[src/rtl/mips_pkg.sv]
// Shared encodings for the multi-cycle MIPS control path: opcodes, select codes, FSM states.
// MULTICYCLE_CONTROL_JUMP_EN adds the j instruction (JEX state, PCSrc jump target).
package mips_pkg;

   localparam logic [5:0] OP_RTYPE = 6'b000000;
   localparam logic [5:0] OP_J     = 6'b000010;
   localparam logic [5:0] OP_BEQ   = 6'b000100;
   localparam logic [5:0] OP_ADDI  = 6'b001000;
   localparam logic [5:0] OP_LW    = 6'b100011;
   localparam logic [5:0] OP_SW    = 6'b101011;

   localparam logic [1:0] ALUOP_ADD   = 2'b00;
   localparam logic [1:0] ALUOP_SUB   = 2'b01;
   localparam logic [1:0] ALUOP_FUNCT = 2'b10;

   localparam logic [1:0] SRCB_REG  = 2'b00;
   localparam logic [1:0] SRCB_FOUR = 2'b01;
   localparam logic [1:0] SRCB_IMM  = 2'b10;
   localparam logic [1:0] SRCB_IMM4 = 2'b11;

   localparam logic [1:0] PCSRC_ALU    = 2'b00;
   localparam logic [1:0] PCSRC_ALUOUT = 2'b01;
`ifdef MULTICYCLE_CONTROL_JUMP_EN
   localparam logic [1:0] PCSRC_JUMP   = 2'b10;
`endif

   typedef enum logic [3:0] {
      S_FETCH   = 4'd0,
      S_DECODE  = 4'd1,
      S_MEMADR  = 4'd2,
      S_MEMRD   = 4'd3,
      S_MEMWB   = 4'd4,
      S_MEMWR   = 4'd5,
      S_RTYPEEX = 4'd6,
      S_RTYPEWB = 4'd7,
      S_BEQEX   = 4'd8,
      S_ADDIEX  = 4'd9,
      S_ADDIWB  = 4'd10
`ifdef MULTICYCLE_CONTROL_JUMP_EN
      , S_JEX   = 4'd11
`endif
   } state_t;

   typedef struct packed {
      logic [1:0] pcsrc;
      logic [1:0] alusrcb;
      logic [1:0] aluop;
      logic       memtoreg;
      logic       regdst;
      logic       iord;
      logic       alusrca;
      logic       irwrite;
      logic       memwrite;
      logic       regwrite;
      logic       branch;
      logic       pcwrite;
      logic       instrdone;
   } ctrl_t;

endpackage

[src/rtl/mc_state_decode.sv]
// Pure Moore decode from FSM state to the raw datapath control word (before MemReady gating).
// MULTICYCLE_CONTROL_JUMP_EN enables the JEX row.
module mc_state_decode
   import mips_pkg::*;
(
   input  state_t state,
   output ctrl_t  ctrl
);

   always_comb begin
      ctrl = '0;
      case (state)
         S_FETCH: begin
            ctrl.alusrcb = SRCB_FOUR;
            ctrl.aluop   = ALUOP_ADD;
            ctrl.pcsrc   = PCSRC_ALU;
            ctrl.irwrite = 1'b1;
            ctrl.pcwrite = 1'b1;
         end
         S_DECODE: begin
            ctrl.alusrcb = SRCB_IMM4;
            ctrl.aluop   = ALUOP_ADD;
         end
         S_MEMADR, S_ADDIEX: begin
            ctrl.alusrca = 1'b1;
            ctrl.alusrcb = SRCB_IMM;
            ctrl.aluop   = ALUOP_ADD;
         end
         S_MEMRD: ctrl.iord = 1'b1;
         S_MEMWB: begin
            ctrl.memtoreg  = 1'b1;
            ctrl.regwrite  = 1'b1;
            ctrl.instrdone = 1'b1;
         end
         S_MEMWR: begin
            ctrl.iord      = 1'b1;
            ctrl.memwrite  = 1'b1;
            ctrl.instrdone = 1'b1;
         end
         S_RTYPEEX: begin
            ctrl.alusrca = 1'b1;
            ctrl.alusrcb = SRCB_REG;
            ctrl.aluop   = ALUOP_FUNCT;
         end
         S_RTYPEWB: begin
            ctrl.regdst    = 1'b1;
            ctrl.regwrite  = 1'b1;
            ctrl.instrdone = 1'b1;
         end
         S_BEQEX: begin
            ctrl.alusrca   = 1'b1;
            ctrl.alusrcb   = SRCB_REG;
            ctrl.aluop     = ALUOP_SUB;
            ctrl.pcsrc     = PCSRC_ALUOUT;
            ctrl.branch    = 1'b1;
            ctrl.instrdone = 1'b1;
         end
         S_ADDIWB: begin
            ctrl.regwrite  = 1'b1;
            ctrl.instrdone = 1'b1;
         end
`ifdef MULTICYCLE_CONTROL_JUMP_EN
         S_JEX: begin
            ctrl.pcsrc     = PCSRC_JUMP;
            ctrl.pcwrite   = 1'b1;
            ctrl.instrdone = 1'b1;
         end
`endif
         default: ctrl = '0;
      endcase
   end

endmodule

[src/rtl/multicycle_control.sv]
// Main control FSM for the multi-cycle MIPS datapath: state register, next-state, MemReady gating, PCEn.
// MULTICYCLE_CONTROL_JUMP_EN enables j (opcode 000010); otherwise it is decoded as illegal.
module multicycle_control
   import mips_pkg::*;
(
   input  logic       clk,
   input  logic       reset,
   input  logic [5:0] Op,
   input  logic       Zero,
   input  logic       MemReady,
   output logic       MemtoReg,
   output logic       RegDst,
   output logic       IorD,
   output logic       ALUSrcA,
   output logic       IRWrite,
   output logic       MemWrite,
   output logic       RegWrite,
   output logic       Branch,
   output logic       PCWrite,
   output logic [1:0] PCSrc,
   output logic [1:0] ALUSrcB,
   output logic [1:0] ALUOp,
   output logic       PCEn,
   output logic       InstrDone,
   output logic       IllegalOp,
   output logic [3:0] State
);

   state_t state, state_nxt;
   ctrl_t  raw, ctrl;
   logic   mem_wait;
   logic   illegal;

   mc_state_decode u_decode (.state(state), .ctrl(raw));

   // Handshake: a memory access completes in any cycle MemReady is high; while it is low
   // the FSM holds in FETCH/MEMRD/MEMWR and suppresses IRWrite, PCWrite and InstrDone.
   always_comb begin
      state_nxt = S_FETCH;
      illegal   = 1'b0;
      case (state)
         S_FETCH:  state_nxt = MemReady ? S_DECODE : S_FETCH;
         S_DECODE: begin
            case (Op)
               OP_LW, OP_SW: state_nxt = S_MEMADR;
               OP_RTYPE:     state_nxt = S_RTYPEEX;
               OP_BEQ:       state_nxt = S_BEQEX;
               OP_ADDI:      state_nxt = S_ADDIEX;
`ifdef MULTICYCLE_CONTROL_JUMP_EN
               OP_J:         state_nxt = S_JEX;
`endif
               default: begin
                  state_nxt = S_FETCH;
                  illegal   = 1'b1;
               end
            endcase
         end
         S_MEMADR:  state_nxt = (Op == OP_SW) ? S_MEMWR : S_MEMRD;
         S_MEMRD:   state_nxt = MemReady ? S_MEMWB : S_MEMRD;
         S_MEMWR:   state_nxt = MemReady ? S_FETCH : S_MEMWR;
         S_RTYPEEX: state_nxt = S_RTYPEWB;
         S_ADDIEX:  state_nxt = S_ADDIWB;
         default:   state_nxt = S_FETCH;
      endcase
   end

   always_ff @(posedge clk) begin
      if (reset) state <= S_FETCH;
      else       state <= state_nxt;
   end

   always_comb begin
      ctrl     = raw;
      mem_wait = ((state == S_FETCH) || (state == S_MEMRD) || (state == S_MEMWR)) && !MemReady;
      if (mem_wait) begin
         ctrl.irwrite   = 1'b0;
         ctrl.pcwrite   = 1'b0;
         ctrl.instrdone = 1'b0;
      end
      if (reset) ctrl = '0;
   end

   assign MemtoReg  = ctrl.memtoreg;
   assign RegDst    = ctrl.regdst;
   assign IorD      = ctrl.iord;
   assign ALUSrcA   = ctrl.alusrca;
   assign IRWrite   = ctrl.irwrite;
   assign MemWrite  = ctrl.memwrite;
   assign RegWrite  = ctrl.regwrite;
   assign Branch    = ctrl.branch;
   assign PCWrite   = ctrl.pcwrite;
   assign PCSrc     = ctrl.pcsrc;
   assign ALUSrcB   = ctrl.alusrcb;
   assign ALUOp     = ctrl.aluop;
   assign InstrDone = ctrl.instrdone;
   assign PCEn      = ctrl.pcwrite | (ctrl.branch & Zero);
   assign IllegalOp = illegal & !reset;
   assign State     = reset ? 4'd0 : state;

endmodule
[config.mk]
export PLATFORM = asap7
export DESIGN_NAME = multicycle_control
export DESIGN_NICKNAME = d
export VERILOG_FILES = /design/src/rtl/mips_pkg.sv /design/src/rtl/mc_state_decode.sv /design/src/rtl/multicycle_control.sv
export SDC_FILE = /design/constraint.sdc
export NUM_CORES = 1
export LEC_CHECK = 0
export ABC_AREA = 1
export BUFFER_PORTS_ARGS = -buffer_cell BUFx2_ASAP7_75t_R
export CAP_MARGIN = 20
export CORE_MARGIN = 1.5
export CORE_UTILIZATION = 30
export CORNER = BC
export DETAILED_ROUTE_END_ITERATION = 7
export GPL_ROUTABILITY_DRIVEN = 0
export GPL_TIMING_DRIVEN = 0
export PLACE_DENSITY = 0.61
export SKIP_LAST_GASP = 1
export SLEW_MARGIN = 10
export SYNTH_ARGS = -nofsm -noshare
export SYNTH_HDL_FRONTEND = slang
export SYNTH_SLANG_ARGS = --single-unit
[constraint.sdc]
# times in ps, capacitances in fF
create_clock -name clk -period 450 [get_ports clk]
set_input_delay 0 -clock clk [delete_from_list [all_inputs] [get_ports clk]]
set_output_delay 0 -clock clk [all_outputs]
set_load 3 [all_outputs]
==> results of run 1 <==
per-stage QoR:
| stage | hold WS, ps | utilization | instance area [um2] |
|---|---|---|---|
| 2_1_floorplan | 6.861 | - | 11.11 |
| 3_3_place_gp | 25.88 | 0.4058 | 14.58 |
| 3_5_place_dp | 25.24 | 0.4058 | 14.58 |
| 4_1_cts | 9.861 | 0.4140 | 14.87 |
| 5_1_grt | 9.872 | 0.4140 | 14.87 |
| 6_report | 9.443 | 0.4140 | 14.87 |
critical path, stage by stage (launching register included):
cell and delay (ps):
DFFHQNx1 53, NAND2x1 27, NOR2x1 24, INVx1 20
OR3x1 17, NOR2x1 7, BUFx2 17
worst max-delay path by stage:
stage,to,slack (ps),cells past startpoint
after floorplan,state[0],295,6
after global placement,state[0],285,6
after detailed placement,state[0],284,6
after CTS,IllegalOp,257,6
after global routing,IllegalOp,251,6
final,IllegalOp,259,6
kinds of logic after synthesis:
logic type             synth area share
AND/OR/NAND/NOR                  0.5656
buffers and inverters            0.1339
AO/OA/AOI/OAI                    0.1916
flip-flops                       0.1050
other                          0.003937
routing by layer:
layer  global-route usage  vias to the layer above  wire (um)
M5                0.01603                        0         11
M3                0.07628                       43        109
M7                      0                        -          0
M6                      0                        0          0
M4                0.01696                       15         23
M1                      -                      413          -
M2                0.07665                      451         94
cell usage in the layout (no fill, tap or decap), drive strengths merged:
cell and n:
BUF 42, NOR2 30, NAND2 25, INV 13
AOI21 8, AND2 6, AO21 4, DFFHQN 4
AND3 3, OAI21 3, OA21 2, NAND3 2
AND4 1, OR3 1, OAI22 1, AOI22 1
TIELO 1
cell type report:
| cell class | instances | area share |
|---|---|---|
| clock buffer | 3 | 0.01471 |
| multi-input combinational | 87 | 0.5657 |
| timing repair buffer | 31 | 0.1520 |
| tie | 1 | 0.002941 |
| inverter | 13 | 0.05000 |
| buffer | 8 | 0.05000 |
| sequential | 4 | 0.07843 |
| tap | 44 | 0.08627 |
power breakdown:
group          leakage [nW]  switching [mW]  internal, mW
Combinational          8.92          0.0121       0.00736
Clock                 0.130         0.00506       0.00876
Sequential            0.657        0.000105        0.0140
what timing repair did:
action                                 CTS  global route
setup buffers                            0             0
endpoints found under the hold margin    1             0
hold buffers                             1             0
==> flow_metrics.tcl, run 1 <==
set metrics [dict create \
    multi_input_area_um2 8.413 \
    place_ws_ps 283.9 \
    wl_um 238 \
    dpl.hpwl_um 219.2 \
    dieArea_um2 82.54 \
    final_cells 191 \
    critPathMaxFanout 5 \
    ys_types 24 \
    grt-ovfl-total 0 \
    worst-setup-path-type "reg -> out" \
    cp-start-kind "flip-flop" \
    synth.area.top_cells "NOR2x1, NAND2x1, DFFHQNx1, AOI21x1, AND2x2" \
    cts_root_buf "BUFx2" \
    synth.avg_cell_area_um2 0.09832 \
    hold_viol 0 \
    clk_latency_ps 25 \
    drc 0 \
    numCtsBuffers 3 \
    reg2reg_from "state[2]" \
    syn_inst 113 \
    synth_seq_cells 4 \
    cp-end-kind "primary output" \
    synth-async-reset-ratio 0 \
    num-fill-cells 210 \
    tightest_slew_ps 48.11 \
    cp-startpoint "state[2]" \
    worstReg2RegEnd "state[0]" \
    grt_start_max_net_pins 11 \
    area.sequential_um2 1.166 \
    netlist_area_um2 11.11 \
    hp-start "MemReady" \
    period_minus_slack_ps 191.2 \
    synth_area_leader_cell "NOR2x1" \
    dp_cells 187 \
    drt_first_iter_violations 1 \
    finalCritPeriodShare 0.4249 \
    synthTopCellsByCount "NOR2x1, NAND2x1, INVx1" \
    finClkSkew_ps 0.8801 \
    layout.nets 159 \
    hold_path.class "in -> reg" \
    yosys.area.top_type_share 0.2283 \
    largest_register_ffs 4 \
    reg_top3 "state (4)" \
    min_path_cells 4 \
    grt_pass1_wl_um 406 \
    ant_nets 0 \
    total_power_mw 0.04740 \
    wl_per_cell_um 1.246 \
    cp.required_ps 450 \
    core_um2 35.93 \
    port_buffers 30 \
    ios 32 \
    fin_setup_tns_ps 0 \
    via_per_inst 4.827 \
    grt_pass1_vias 983 \
    setup_viol 0 \
    outcome "finished, final reports clean" \
    synth_flop_cell "DFFHQNx1" \
    start_util 0.3093 \
    rrSetupSlack_ps 289 \
    leakage_nw 9.705 \
    yosysWarnings 1 \
    cap_viol_max_count 0 \
    ff2ff_path_depth 6 \
    power.density_nw_per_um2 3187 \
    drive_above_1_share 0.3878 \
    crit_arrival_ps 191 \
    dieWidth_um 9.085 \
    ir_drop_uv 895.4 \
    grt_util_all_layers 0.03819 \
    antennaDiodeCount 0 \
    rows 22 \
    path_clk_slew_ps 7 \
    cts_resized 0 \
    whs_endpoint "state[0]" \
    cts_buffer_depth 2 \
    syn_to_final_growth_pct 33.86 \
    cts_tree "built" \
    cts_sinks 4 \
    fmax_ghz 5.230 \
    post-route-worst-setup-slack_ps 258.8 \
    fp.dieH_um 9.085 \
    rsz0062_at_grt "no" \
    htree_levels 1 \
    yosysSeqAreaShare 0.1050 \
    synth_fp_nets 123 \
    drtPass1Iterations 2 \
    num_vias 922 \
    yosysMostFrequentCell "NOR2x1" \
    top_register "state" \
    slew_viol_final 0 \
    max_slew_margin 0.8497 \
]
No activity file was read; power rests on OpenSTA's default activity.
==> run 2: changes to the inputs <==
--- a/config.mk
+++ b/config.mk
@@ -5,7 +5,7 @@
 export SDC_FILE = /design/constraint.sdc
 export NUM_CORES = 1
 export LEC_CHECK = 0
-export ABC_AREA = 1
+export ABC_AREA = 0
 export BUFFER_PORTS_ARGS = -buffer_cell BUFx2_ASAP7_75t_R
 export CAP_MARGIN = 20
 export CORE_MARGIN = 1.5
@@ -14,7 +14,7 @@
 export DETAILED_ROUTE_END_ITERATION = 7
 export GPL_ROUTABILITY_DRIVEN = 0
 export GPL_TIMING_DRIVEN = 0
-export PLACE_DENSITY = 0.61
+export PLACE_DENSITY = 0.63
 export SKIP_LAST_GASP = 1
 export SLEW_MARGIN = 10
 export SYNTH_ARGS = -nofsm -noshare
==> constraint.sdc (replaced) <==
# times in ps, capacitances in fF
create_clock -name clk -period 181 [get_ports clk]
set_input_delay 0 -clock clk [delete_from_list [all_inputs] [get_ports clk]]
set_output_delay 0 -clock clk [all_outputs]
set_load 3 [all_outputs]
==> run 2 against run 1 <==
  * Critical path depth down 1
  * Utilization up 3.9 points
  * Global-route usage is 0.14 points higher
  * Non-clock buffer count increased by 1
  * Largest power group unchanged
==> flow_metrics.tcl, run 2 <==
set metrics [dict create \
    outcome "finished, final reports clean" \
    top_register "state" \
    fmax_ghz 5.730 \
    reg_top3 "state (4)" \
    cp_num_buf_inv 3 \
    final_common_cell "BUFx2" \
    netlist_area_um2 9.040 \
    grt_pass1_wl_um 372 \
    final_util 0.4534 \
    setup_viol 0 \
    cap_viol_max_count 0 \
    grt_util_all_layers 0.03960 \
    numCtsBuffers 3 \
    worst-setup-path-type "reg -> out" \
    core_um2 27.98 \
    port_buffers 29 \
    final_cell_mix "BUFx2, AND2x2, AND3x1, INVx1" \
    synth_flop_cell "DFFHQNx1" \
    layout.nets 138 \
    wl_per_cell_um 1.384 \
    place_ws_ps 7.371 \
    cts_root_buf "BUFx2" \
    post-route-worst-setup-slack_ps 6.490 \
    synth.area.top_cells "DFFHQNx1, AND2x2, AND3x1, OA21x2, NOR2x1" \
    drc 0 \
    ys_types 23 \
    num-fill-cells 165 \
    place_area_um2 12.26 \
    syn_inst 92 \
    dpl.hpwl_um 192.3 \
    drive_above_1_share 0.5873 \
    rows 19 \
    num_vias 876 \
    max_slew_margin 0.8464 \
    cts_hold_buf 0 \
    clk_latency_ps 25 \
    tightest_slew_ps 49.15 \
    htree_levels 1 \
    critPathMaxFanout 10 \
    critical-path-top-delay-family "buffers and inverters" \
    ant_nets 0 \
    via_per_inst 5.341 \
    grt_pass1_vias 851 \
    cts_sinks 4 \
    dieArea_um2 72.06 \
    fin_setup_tns_ps 0 \
    crit_chain "BUFx3, AND3x1, AND4x1, BUFx2, BUFx2" \
    finClkSkew_ps 0.9137 \
    synth_area_leader_cell "DFFHQNx1" \
    leakage_nw 9.152 \
    power.density_nw_per_um2 8880 \
    dieWidth_um 8.489 \
    yosys.area.top_type_share 0.1290 \
    synth_seq_cells 4 \
    largest_register_ffs 4 \
    fin_area_um2 12.68 \
    area.sequential_um2 1.181 \
    period_minus_slack_ps 174.5 \
    hold_viol 0 \
    fin_hold_ws_ps 8.368 \
    ir_drop_uv 3336 \
    syn_to_final_growth_pct 40.32 \
    slowest_stage "DFFHQNx1" \
    cp.required_ps 181 \
    multi_input_area_um2 6.605 \
    synth.avg_cell_area_um2 0.09826 \
    dp_cells 159 \
    finalCritPeriodShare 0.9641 \
    total_power_mw 0.1126 \
    grt_start_max_net_pins 11 \
    wl_m2_um 95 \
    ios 32 \
    path_clk_slew_ps 7 \
    final_cells 164 \
    yosysMostFrequentCell "AND2x2" \
    drtPass1Iterations 2 \
    wl_um 227 \
    routed-wl-m3_um 92 \
    yosysWarnings 1 \
    crit_arrival_ps 175 \
    hold_path.class "in -> reg" \
    synthTopCellsByCount "AND2x2, AND3x1, INVx1" \
    rsz0062_at_grt "no" \
    cpMostUsedCell "BUFx2" \
    antennaDiodeCount 0 \
    cp-end-kind "primary output" \
    cpPeakStageDelay_ps 43 \
    grt-ovfl-total 0 \
    cp-start-kind "flip-flop" \
    yosysSeqAreaShare 0.1290 \
    start_util 0.3231 \
    slew_viol_final 0 \
    synth-async-reset-ratio 0 \
    cts_buffer_depth 2 \
    wl_m4_um 27 \
    fp.dieH_um 8.489 \
    cts_tree "built" \
    drt_first_iter_violations 16 \
    synth_fp_nets 102 \
]
-- run 2: cell types whose count changed in the layout (fill, tap and decap cells not counted), sizes merged, moves of 3 or more --
cell / before / now
AOI21: 8 / 0
AND3: 3 / 11
OA21: 2 / 8
OR5: 0 / 3
OA211: 0 / 3
NOR2: 30 / 8
NAND2: 25 / 2
AND2: 6 / 13
-- run 2: cell families after synthesis --
group,synth area share
other cells,0.004839
flops,0.1290
simple gates,0.4435
buf+inv,0.1355
xor+xnor,0.05323
compound gates,0.2339
-- run 2: cell type report --
class,instances,share of cell area
tie cells,1,0.003448
multi-input cells,67,0.5207
plain buffers,9,0.05862
clock buffers,3,0.01724
inverters,11,0.03908
well taps,38,0.08736
repair buffers,31,0.1805
flip-flops and latches,4,0.09310
-- run 2: final timing paths --
kind / from / endpoint / slack (ps) / depth (start not counted)
max: state[1] / PCWrite / 6 / 5
min: Op[4] / state[3] / 8 / 4
max reg2reg: state[3] / state[0] / 12 / 5
min reg2reg: state[3] / state[3] / 77 / 3
-- run 2: what timing repair did --
action	4_1_cts	5_1_grt
setup buffers	1	1
gates resized for setup	2	0
setup endpoints to repair	2	1
-- run 2: where the power goes --
part / switching, mW / internal (mW) / total [mW] / leakage (nW)
combinational: 0.0218 / 0.0212 / 0.0431 / 8.32
clock: 0.0127 / 0.0218 / 0.0345 / 0.130
sequential: 0.000565 / 0.0345 / 0.0351 / 0.701
total: 0.0351 / 0.0775 / 0.113 / 9.15
-- run 2: routing by layer --
| metal | vias up | part of all wire | global-route usage |
|---|---|---|---|
| M1 | 382 | - | - |
| M2 | 435 | 0.42 | 0.08561 |
| M3 | 49 | 0.41 | 0.07292 |
| M4 | 10 | 0.12 | 0.02054 |
| M5 | 0 | 0.053 | 0.01491 |
| M6 | 0 | 0 | 0 |
| M7 | - | 0 | 0 |
-- run 2: worst reg2reg max path, stage by stage (launching register included) --
cell and delay, ps:
DFFHQNx1 45, INVx1 19, OR4x2 39, OR5x1 34, INVx1 7, OA21x2 15
